File: src/rtl/rv32_types.sv
// rv32_types: shared fetch/decode types and constants for the RV32 front end.
package rv32_types;

    localparam logic [31:0] RV_NOP_INSTR = 32'h0000_0013;
    localparam int FETCH_FIFO_DEPTH = 2;

    typedef struct packed {
        logic        valid;
        logic [31:0] pc;
        logic [31:0] instr;
    } fetch_decode_buffer_t;

    typedef struct packed {
        logic [31:0] pc;
        logic [31:0] instr;
    } fetch_entry_t;

    localparam fetch_decode_buffer_t EMPTY_BUFF = '{valid: 1'b0, pc: 32'd0, instr: RV_NOP_INSTR};

endpackage

File: src/rtl/rv32_fetch_fifo.sv
// rv32_fetch_fifo: small synchronous FIFO with flush, used for pending pcs and fetched instructions.
module rv32_fetch_fifo #(
    parameter int W = 32,
    parameter int DEPTH = 2,
    localparam int AW = (DEPTH > 1) ? $clog2(DEPTH) : 1,
    localparam int CW = $clog2(DEPTH + 1)
) (
    input  logic          clk,
    input  logic          rst,
    input  logic          push,
    input  logic          pop,
    input  logic          flush,
    input  logic [W-1:0]  din,
    output logic [W-1:0]  head,
    output logic [CW-1:0] count,
    output logic          full,
    output logic          empty
);
    logic [W-1:0]  mem [DEPTH];
    logic [AW-1:0] rd_ptr;
    logic [AW-1:0] wr_ptr;
    logic          do_push;
    logic          do_pop;

    function automatic logic [AW-1:0] nxt(input logic [AW-1:0] p);
        return (p == AW'(DEPTH - 1)) ? '0 : p + 1'b1;
    endfunction

    assign empty   = count == '0;
    assign full    = count == CW'(DEPTH);
    assign do_pop  = pop && !empty;
    assign do_push = push && (!full || do_pop);
    assign head    = mem[rd_ptr];

    always_ff @(posedge clk) begin
        if (rst || flush) begin
            rd_ptr <= '0;
            wr_ptr <= '0;
            count  <= '0;
        end else begin
            if (do_push) wr_ptr <= nxt(wr_ptr);
            if (do_pop) rd_ptr <= nxt(rd_ptr);
            count <= count + CW'(do_push) - CW'(do_pop);
        end
    end

    always_ff @(posedge clk) begin
        if (do_push) mem[wr_ptr] <= din;
    end

endmodule

File: src/rtl/rv32_fetch_stage.sv
// rv32_fetch_stage: RV32 instruction fetch with redirect flush and decode buffer.
// Define RV_FETCH_PERF_EN to add the perf_bubble_cnt output and its counter.
module rv32_fetch_stage
    import rv32_types::*;
#(
    parameter logic [31:0] RESET_PC = 32'h0000_0000
) (
    input  logic                 clk,
    input  logic                 rst,
    input  logic                 stall,
    input  logic                 redirect_valid,
    input  logic [31:0]          redirect_pc,
    output logic                 imem_req_valid,
    input  logic                 imem_req_ready,
    output logic [31:0]          imem_req_addr,
    input  logic                 imem_rsp_valid,
    input  logic [31:0]          imem_rsp_data,
    output fetch_decode_buffer_t fetch_decode_buff
`ifdef RV_FETCH_PERF_EN
    ,
    output logic [31:0]          perf_bubble_cnt
`endif
);
    logic [31:0]          pc_q;
    logic [1:0]           drop_cnt;
    fetch_decode_buffer_t buf_q;
    logic [31:0]          pend_head;
    logic [1:0]           pend_count;
    logic                 pend_full;
    logic                 pend_empty;
    fetch_entry_t         q_head;
    fetch_entry_t         q_din;
    logic [1:0]           q_count;
    logic                 q_full;
    logic                 q_empty;
    logic                 kill;
    logic                 hs;
    logic                 rsp_live;
    logic                 load;
    logic                 bypass;
    logic                 q_push;
    logic                 q_pop;
    logic [2:0]           outstanding;

    // Live in-flight requests are exactly the entries of the pending-pc FIFO.
    assign kill           = rst || redirect_valid;
    assign outstanding    = {1'b0, pend_count} + {1'b0, drop_cnt};
    assign imem_req_valid = !kill && !pend_full && !q_full && (outstanding + {1'b0, q_count} < 3'd2);
    assign imem_req_addr  = pc_q;
    assign hs             = imem_req_valid && imem_req_ready;
    assign rsp_live       = imem_rsp_valid && drop_cnt == 2'd0 && !pend_empty && !kill;
    assign load           = !buf_q.valid || !stall;
    assign bypass         = load && q_empty && rsp_live;
    assign q_push         = rsp_live && !bypass;
    assign q_pop          = load && !q_empty && !kill;
    assign q_din          = '{pc: pend_head, instr: imem_rsp_data};

    rv32_fetch_fifo #(.W(32), .DEPTH(FETCH_FIFO_DEPTH)) u_pend (
        .clk   (clk),
        .rst   (rst),
        .push  (hs),
        .pop   (rsp_live),
        .flush (kill),
        .din   (pc_q),
        .head  (pend_head),
        .count (pend_count),
        .full  (pend_full),
        .empty (pend_empty)
    );

    rv32_fetch_fifo #(.W($bits(fetch_entry_t)), .DEPTH(FETCH_FIFO_DEPTH)) u_iq (
        .clk   (clk),
        .rst   (rst),
        .push  (q_push),
        .pop   (q_pop),
        .flush (kill),
        .din   (q_din),
        .head  (q_head),
        .count (q_count),
        .full  (q_full),
        .empty (q_empty)
    );

    always_ff @(posedge clk) begin
        if (rst) pc_q <= RESET_PC;
        else if (redirect_valid) pc_q <= redirect_pc;
        else if (hs) pc_q <= pc_q + 32'd4;
    end

    // On reset or redirect every outstanding request not answered this cycle becomes a drop.
    always_ff @(posedge clk) begin
        if (kill) drop_cnt <= 2'(outstanding - 3'(imem_rsp_valid && outstanding != 3'd0));
        else if (imem_rsp_valid && drop_cnt != 2'd0) drop_cnt <= drop_cnt - 2'd1;
    end

    always_ff @(posedge clk) begin
        if (kill) begin
            buf_q.valid <= 1'b0;
        end else if (load) begin
            buf_q.valid <= !q_empty || rsp_live;
            buf_q.pc    <= q_empty ? pend_head : q_head.pc;
            buf_q.instr <= q_empty ? imem_rsp_data : q_head.instr;
        end
    end

    assign fetch_decode_buff = buf_q.valid ? buf_q : EMPTY_BUFF;

`ifdef RV_FETCH_PERF_EN
    always_ff @(posedge clk) begin
        if (rst) perf_bubble_cnt <= '0;
        else if (!buf_q.valid && !stall && perf_bubble_cnt != '1) perf_bubble_cnt <= perf_bubble_cnt + 32'd1;
    end
`endif

endmodule
File: config.mk
export PLATFORM = asap7
export DESIGN_NAME = rv32_fetch_stage
export DESIGN_NICKNAME = d
export VERILOG_FILES = /design/src/rtl/rv32_types.sv /design/src/rtl/rv32_fetch_fifo.sv /design/src/rtl/rv32_fetch_stage.sv
export SDC_FILE = /design/constraint.sdc
export NUM_CORES = 1
export LEC_CHECK = 0
export BUFFER_PORTS_ARGS = -buffer_cell BUFx3_ASAP7_75t_R
export CAP_MARGIN = 20
export CORE_AREA = 0.5 0.5 27.3 27.5
export CORNER = BC
export CTS_CLUSTER_DIAMETER = 30
export DETAILED_ROUTE_END_ITERATION = 8
export DIE_AREA = 0 0 27.8 28
export HOLD_SLACK_MARGIN = 15.0
export PLACE_DENSITY_LB_ADDON = 0.12
export SKIP_CTS_REPAIR_TIMING = 1
export SLEW_MARGIN = 5
export SYNTH_ARGS = -nofsm -noshare
export SYNTH_HDL_FRONTEND = slang
export SYNTH_SLANG_ARGS = --single-unit
File: constraint.sdc
# times in ps, capacitances in fF
create_clock -name clk -period 420 [get_ports clk]
set_input_delay 42 -clock clk [delete_from_list [all_inputs] [get_ports clk]]
set_output_delay 42 -clock clk [all_outputs]
set_load 2 [all_outputs]
* Yosys cells after proc, flatten, opt, wreduce, memory -nomap -nowiden
Memories as Yosys holds them, arrays and structs flattened. A register that Yosys moved wholly into a read port is not among the register bits.
Cells that the tools add are included.
** Word-level totals
- Memory bits (writable) :: 192
- Memories :: 2
- Output and inout port bits :: 98
- Word-level logic and storage cells :: 89
- Register bits :: 107
** Cells by class
- Equality and inequality tests :: 2
- Reduce and logical (&&, ||, !) cells :: 40
- $add $sub $neg :: 13
- Mux-type cells :: 19
- $lt $le $gt $ge :: 1
- Bitwise gates (word level) :: 1
** Memories
- u_iq.mem :: depth 2, bits a word 64, read ports 1, clocked after Yosys merged registers in 1, write ports 1, RTL line rv32_fetch_fifo.sv:19 : logic [W-1:0] mem [DEPTH];
- u_pend.mem :: depth 2, bits a word 32, read ports 1, clocked after Yosys merged registers in 1, write ports 1, RTL line rv32_fetch_fifo.sv:19
** Operators by type and width (number)
- $mux W32 :: 4
- $mux W65 :: 1
- $add A32 B3 Y32 const B :: 1
- $logic_and A1 B1 Y1 :: 18
- $mux W1 :: 12
- $logic_not A1 Y1 :: 8
- $logic_not A2 Y1 :: 3
- $logic_or A1 B1 Y1 :: 6
- $reduce_bool A2 Y1 :: 3
- $sub A2 B1 Y2 :: 3
- $add A1 B1 Y1 const B :: 4
- $add A2 B1 Y2 :: 2
- $eq A2 B2 Y1 const B :: 2
- $mux W2 :: 2
- $add A2 B2 Y3 :: 1
- $add A3 B2 Y3 :: 1
- $lt A3 B2 Y1 const B :: 1
- $reduce_bool A3 Y1 :: 1
- $reduce_and A2 Y1 :: 1
- $sub A2 B1 Y2 const B :: 1
- $not A1 Y1 :: 1

* Longest topological paths before layout
Gate-level depths: netlist of the first run.
- Word-level depth :: 10
- Gate-level depth with buffers :: 13

* By module
A second synthesis of the first run with hierarchy kept.
** Second synthesis, totals
- Cell total of the unflattened synthesis :: 1718
- Area, all modules :: 215.113 sq um
** Modules (own cells, without submodules)
- rv32_fetch_fifo at u_iq :: cells each 658, area each 85.264 sq um, seq. area each 38.783 sq um, instances 1
- rv32_fetch_stage :: cells each 714, area each 85.074 sq um, seq. area each 28.868 sq um, instances 1
- rv32_fetch_fifo at u_pend :: cells each 346, area each 44.775 sq um, seq. area each 20.120 sq um, instances 1

* Least setup slack after synthesis of the first run
OpenSTA, ideal clock, no wires.
- Path type :: register to register
- From :: register u_pend.count[0]
- To :: register pc_q[2], in the netlist imem_req_addr[2]
- Setup time :: 15.1 ps
- Cell stages (with the launch flop) :: 13
- Path buffers :: 3
- Path slack :: 102.0 ps
- Required time :: 404.9 ps
- Period minus slack after synthesis :: 318.0 ps
- Arrival :: 302.9 ps
- Cells stage by stage :: DFFHQNx1 -> BUFx3 -> NOR2x1 -> INVx1 -> FAx1 -> INVx1 -> OA21x2 -> OA22x2 -> BUFx2 -> NAND2x1 -> BUFx2 -> OA21x2 -> OA21x2
** Between the ends
- Word-level cells in the longest chain between the ends :: 7
** Ends and longest elaborated chain
- start, declared :: RTL line rv32_fetch_fifo.sv:15 : output logic [CW-1:0] count,
- start signal, assigned :: RTL line rv32_fetch_fifo.sv:43 : count <= count + CW'(do_push) - CW'(do_pop);
- parallel branches: the longest is 4 deep, another holds $add A2 B2 Y3
- $logic_and A1 B1 Y1 * :: RTL line rv32_fetch_stage.sv:48 : assign imem_req_valid = !kill && !pend_full && !q_full && (outstanding + {1'b0, q_count} < 3'd2);
- $logic_and A1 B1 Y1 * :: RTL line rv32_fetch_stage.sv:50 : assign hs = imem_req_valid && imem_req_ready;
- $reduce_bool A2 Y1 (no source line) *
- end signal, assigned :: RTL line rv32_fetch_stage.sv:86 : else if (redirect_valid) pc_q <= redirect_pc;
- end signal, assigned :: RTL line rv32_fetch_stage.sv:87 : else if (hs) pc_q <= pc_q + 32'd4;
- end, declared :: RTL line rv32_fetch_stage.sv:24 : logic [31:0] pc_q;
Mark *: on every way between the ends.
A chain may end at the register's enable or synchronous reset.

* Final worst setup path of the first run
- From :: register u_pend.count[0]
- To :: register pc_q[8], in the netlist imem_req_addr[8]
Same word-level chain as after synthesis.

==> metrics, run 1 <==
status finished, final reports clean; final core utilization 34.1%; Synthesized Nets roughly 1.7k; Crit Path Class reg2reg; most used cell, CP INVx1; Die Y between 20 and 30 um; Fin. Hold Viols 0; first-pass GRT wire length 7050 um; Avg WL per Cell around 2.2 um; Reg clk slew, reported paths about 23 ps; global placer's final weighted congestion around 0.52; cells after synthesis roughly 1.6k; Req. time, crit path between 400 and 500 ps; worst-path fanout max 16; worst path bufs/invs 4; Seq pwr share 49.9%; Clock power frac about 28%; first-pass iteration count of the detailed router 4; clk root buf BUFx8; DR vias roughly 14k; Sw Share ~28%; row count just under 100; CTS H-Tree Depth 1; grt ovf 0; Clock Skew between 7 and 8 ps; final setup fails 0; Vias/cell between 6 and 7; Yosys warning total 1; hold_sp imem_rsp_data[26]; Most used DFF post-synth DFFHQNx1; Yosys top cell area share roughly 43%; fin crit share between 90% and 100%; Synth area leader DFFHQNx1; core area approximately 710 um2; DIE AREA a little under 800 um2; Residual DRC 0; Ant. Diodes 0; Cell Pwr Density ~12,000 nW/um2; DRT iter0 DRCs 300; Max Freq between 2000 and 3000 MHz; synth top area cells DFFHQNx1 43%, AO21x1 9.5%, NOR2x1 9.4%; Fill cells ~3.4k; MaxCap Viol Count 0; internal power between 2 and 2.5 mW; Top delay family on crit path compound AO/OA/AOI/OAI gates; Seq cells post-synth roughly 300; # IOs ~170; crit path capture type flop; Synth cell types 36; Clk Latency, worst-skew pair 70 ps; nets around 2.0k; DRT antenna net count 0; Slew HR between 30% and 40%; final WL between 4000 and 5000 um; Final Cell Area approximately 240 um2; Post-synth top cells 301 x DFFHQNx1, 223 x AO21x1, 222 x NOR2x1, 174 x NAND2x1, 119 x OA21x2; slowest CP cell NAND2x1; critical path cell sequence NOR2x1, INVx1, FAx1, INVx1, AO21x1, AOI211x1, NAND2x1, BUFx3, OAI21x1, AO22x1, BUFx2; vias in the first global route between 10k and 15k; starting density of the core between 20 and 30%; All-Layer GR Usage 7.04%; Crit Reg-Reg Startpoint u_pend.count[0]$_SDFF_PP0_; Area Overhead vs Synth 18.3%; # port buffers about 170; ratio of cells with drive above 1 in the final layout a little under 40%; worst path arrival time 460 ps; Tot Pwr 3.02 mW; most common cell in the netlist DFFHQNx1; CTS tree built; die width approximately 28 um; Pleak around 160 nW; clock buffer depth 3; Logic pwr share between 20 and 25%; largest net degree at the start of global routing between 100 and 150; placed instance area 221 um2; RSZ-0062 raised after global routing no; Sw Pwr 0.845 mW; Mean Syn Cell Area between 0.1 and 0.15 um2; VDD IR max between 4000 and 5000 uV; Slew @ Worst Pin ~200 ps; sequential element share of the synthesized area a little over two fifths; CTS Sinks 301; slowest stage delay, CP 77 ps; worst min-delay path class in2reg; FFs w/ async S/R, synth 0%; Final Slew Violations 0; Tmin final 397 ps; detailed placement HPWL just over 3000 um; Setup crit start kind flop; Netlist Area Pre-Place between 200 and 250 um2; Setup crit start u_pend.count[0]$_SDFF_PP0_; Fin Setup TNS 0 ps; total CTS buffers 19
area by class of cell:
| cell class | instances | area (um2) | share of cell area, % |
|---|---|---|---|
| multi-input combinational | 1084 | 105 | 42.9 |
| clock buffer | 25 | 6.46 | 2.65 |
| clock inverter | 9 | 0.816 | 0.335 |
| sequential | 301 | 87.8 | 36.0 |
| timing repair buffer | 407 | 33.0 | 13.5 |
| tap | 248 | 7.23 | 2.97 |
| inverter | 88 | 3.86 | 1.58 |
power by group through the flow:
stage / sequential, mW / clock, mW / combinational, mW
floorplan: 1.52 / 0 / 0.539
global placement: 1.54 / 0 / 0.611
detailed placement: 1.55 / 0 / 0.613
CTS: 1.51 / 0.880 / 0.614
global route: 1.52 / 0.911 / 0.689
finish: 1.50 / 0.860 / 0.650
path summary, 6_finish.rpt:
check / endpoint / slack (ps) / depth (start not counted)
max: imem_req_addr[8]$_SDFFE_PP0P_ / 23 / 11
min: u_iq.mem[0][26]$_DFFE_PP_ / 19 / 5
max reg2reg: imem_req_addr[8]$_SDFFE_PP0P_ / 23 / 11
min reg2reg: buf_q[58]$_DFFE_PP_ / 37 / 1
stage by stage:
step           std cells  worst slack (ps)  hold WS [ps]
2_1_floorplan       1606               102          35.6
5_1_grt             2162              3.02          16.6
4_1_cts             1944              38.5         -21.3
3_5_place_dp        1910              34.6          36.6
6_report            2162              22.6          19.0
3_3_place_gp        1910              36.5          36.3
cells by family (layout without fill, tap and decap cells):
family	count (synthesis)	in the layout	synth area share, %
AOI/OAI and AO/OA	539	539	26.9
and+or+nand+nor	536	536	23.0
buffers and inverters	221	529	6.77
xor gates and xnor gates	8	8	0.622
DFF	301	301	42.6
adders and majority gates	1	1	0.0990
state kept, by name, indices dropped and copies added (netlist names), 2 cells and up, named ones only:
name	count
buf_q	65
u_pend.count	2
imem_req_addr	32
drop_cnt	2
u_pend.mem	64
u_iq.mem	128
u_iq.count	2
cells in the final DEF, fill, tap and decap left out, drive strengths merged:
cell type	n
BUF	432
DFFHQN	301
AO21	223
NOR2	222
NAND2	174
OA21	119
INV	97
AND2	82
OA211	77
AOI21	67
AO32	15
AO22	14
OR3	14
OR4	13
AND3	12
OAI21	10
OR2	7
OR5	5
XNOR2	5
AO221	4
AND4	4
XOR2	3
AO33	3
NOR3	2
OAI22	1
OA22	1
AO31	1
AOI211	1
AO211	1
AND5	1
AOI22	1
AOI221	1
FA	1
metal layers:
| metal | track usage [%] | routed length [um] | up-vias |
|---|---|---|---|
| M5 | 1.39 | 92 | 0 |
| M6 | 0 | 0 | 0 |
| M7 | 0 | 0 | - |
| M3 | 12.7 | 2110 | 509 |
| M1 | - | - | 5961 |
| M2 | 19.1 | 2270 | 7918 |
| M4 | 1.37 | 279 | 101 |
tightest hold or removal path, stage by stage:
cell    delay, ps
BUFx2          11
BUFx2          12
BUFx3          11
BUFx2          14
AO21x1         15
Power figures use the tool's default switching activity.
==> run 2, diff against run 1 <==
GPL_TIMING_DRIVEN = 0   (was not set)
PLACE_DENSITY_LB_ADDON = not set   (was 0.12)
==> metrics, run 2 (synthesized netlist as in run 1, its figures left out) <==
status finished, final reports clean; max reg flops 128 (unchanged); Clock power frac 28.8% (+0.3 points); Slew HR 74.5% (+36 points); vias in the first global route 13.2k (+6.2%); Cells after DPL 2,020 (+5.8%); Tot Pwr 3.05 mW (+1.1%); WHS 18.0 ps (-1.01 ps); R2R setup slack 55 ps (+32 ps); CTS Sinks 301 (unchanged); final setup fails 0 (unchanged); clock buffer depth 3 (unchanged); most common cell after layout, fill and taps aside BUFx2; reg-to-reg critical path endpoint imem_req_addr[27]$_SDFFE_PP0P_; Tmin final 365 ps (-32.3 ps); Die Y 28 um (unchanged); Crit Path Class reg2reg; Top reg by flops u_iq.mem; CTS H-Tree Depth 1 (unchanged); Fin. Hold Viols 0 (unchanged); Cell Pwr Density 12,200 nW/um2 (-1.6%); Max Freq 2740 MHz (+8.9%); RSZ-0062 raised after global routing no; hold path endpoint buf_q[64]$_SDFFE_PP0P_; DRT antenna net count 0 (unchanged); die width 27.8 um (unchanged); Sw Pwr 0.845 mW (about the same); DRT iter0 DRCs 287 (-4.3%); row count 99 (unchanged); clk root buf BUFx8; MaxCap Viol Count 0 (unchanged); Final Non-Filler Cells 2,258 (+4.4%); crit path capture type flop; DR vias 15.4k (+6.5%); Clock Skew 7.86 ps (+0.618 ps); commonest non-fill, non-tap cells in the layout 318 x BUFx2, 301 x DFFHQNx1, 223 x AO21x1; Final Slew Violations 0 (unchanged); first-pass iteration count of the detailed router 4 (unchanged); total CTS buffers 18 (-1); starting density of the core 28.9% (unchanged); worst-path fanout max 10 (-6); Seq pwr share 48.9% (-1.0 points); Req. time, crit path 484 ps (+2 ps); largest net degree at the start of global routing 25 (-81%); internal power 2.20 mW (+1.6%); Fin Setup TNS 0 ps (unchanged); Reg2Reg Depth 14 (+3); Pleak 167 nW (+4.2%); first-pass GRT wire length 7380 um (+4.8%); nets 2,070 (+5.0%); # IOs 168 (unchanged); Largest regs u_iq.mem: 128 flops, buf_q: 65 flops, u_pend.mem: 64 flops; Residual DRC 0 (unchanged); worst path arrival time 429 ps (-31 ps); detailed placement HPWL 3730 um (+21%); worst min-delay path class in2reg; Logic pwr share 22.3% (+0.7 points); Vias/cell 6.83 (+1.9%); Area Overhead vs Synth 21.6%; hold_sp stall; grt ovf 0 (unchanged); fin crit share 86.9% (-7.7 points); DIE AREA 778 um2 (unchanged); # port buffers 166 (-0.60%); Ant. Diodes 0 (unchanged); CTS tree built; Crit Reg-Reg Startpoint u_pend.count[0]$_SDFF_PP0_; Clk Latency, worst-skew pair 69 ps (about the same); All-Layer GR Usage 7.44% (+0.40 points); core area 714 um2 (unchanged); Setup crit start kind flop; Sw Share 27.7% (-0.31 points); Hold Path Depth 5 (unchanged); Reg clk slew, reported paths 17 ps (-6 ps); ratio of cells with drive above 1 in the final layout 41.6% (+2.6 points); VDD IR max 4200 uV (-16%); final WL 5050 um (+6.1%); Avg WL per Cell 2.23 um (+1.6%); Slew @ Worst Pin 81.7 ps (-115 ps); global placer's final weighted congestion 0.542 (+3.8%)
-- run 2: cell types whose count changed in the layout (fill, tap and decap cells not counted), moves of 4 or more --
cell / delta
INVx3: -4
BUFx6f: -9
BUFx2: +97
BUFx3: +11
-- run 2: worst max path at each step --
stage / start / endpoint / slack, ps / cells past startpoint
after floorplan: u_pend.count[0]$_SDFF_PP0_ / imem_req_addr[2]$_SDFFE_PP0P_ / 102 / 12
after global placement: u_pend.count[0]$_SDFF_PP0_ / imem_req_addr[22]$_SDFFE_PP0P_ / 71 / 12
after detailed placement: u_pend.count[0]$_SDFF_PP0_ / imem_req_addr[2]$_SDFFE_PP0P_ / 65 / 12
after CTS: u_pend.count[0]$_SDFF_PP0_ / imem_req_valid / 60 / 9
after global routing: u_pend.count[0]$_SDFF_PP0_ / imem_req_addr[27]$_SDFFE_PP0P_ / 38 / 14
final: u_pend.count[0]$_SDFF_PP0_ / imem_req_addr[27]$_SDFFE_PP0P_ / 55 / 14
-- run 2: layout make-up --
class	count	area, um2
Buffer	133	10.1
Tap cell	248	7.23
Clock inverter	3	0.612
Multi-Input combinational cell	1084	104
Fill cell	3347	464
Timing Repair Buffer	373	29.6
Inverter	88	3.85
Clock buffer	28	7.01
Sequential cell	301	87.8
-- run 2: critical path: stages, from the launching register on --
cell      delay [ps]
DFFHQNx1          37
BUFx3             20
NOR2x1            13
INVx1             11
FAx1              58
INVx1             23
OA21x2            25
OA22x2            20
BUFx2             24
NAND2x1           33
BUFx2             38
AOI22x1           12
BUFx2             17
AOI21x1            7
BUFx2             15
-- run 2: per-layer routing --
| layer | up-vias | GRT usage (%) | share of wire, % | wire length (um) |
|---|---|---|---|---|
| M1 | 6155 | - | - | - |
| M2 | 8410 | 19.1 | 43 | 2150 |
| M3 | 762 | 14.3 | 48 | 2400 |
| M4 | 100 | 1.32 | 7.5 | 378 |
| M5 | 0 | 1.70 | 2.2 | 113 |
| M6 | 0 | 0 | 0 | 0 |
| M7 | - | 0 | 0 | 0 |
-- run 2: through the flow --
| step | util [%] | instance area (um2) | worst slack (ps) |
|---|---|---|---|
| 6_report | 35.1 | 251 | 54.9 |
| 5_1_grt | 35.1 | 251 | 37.7 |
| 4_1_cts | 33.0 | 236 | 59.9 |
| 3_5_place_dp | 31.9 | 228 | 64.6 |
| 3_3_place_gp | 31.9 | 228 | 70.6 |
| 2_1_floorplan | - | 206 | 102 |
-- run 2: power groups by stage --
stage          combinational, mW  clock, mW  sequential [mW]
2_1_floorplan              0.539          0             1.52
3_3_place_gp               0.635          0             1.53
3_5_place_dp               0.641          0             1.53
4_1_cts                    0.643      0.886             1.49
5_1_grt                    0.718      0.915             1.50
6_report                   0.681      0.877             1.49
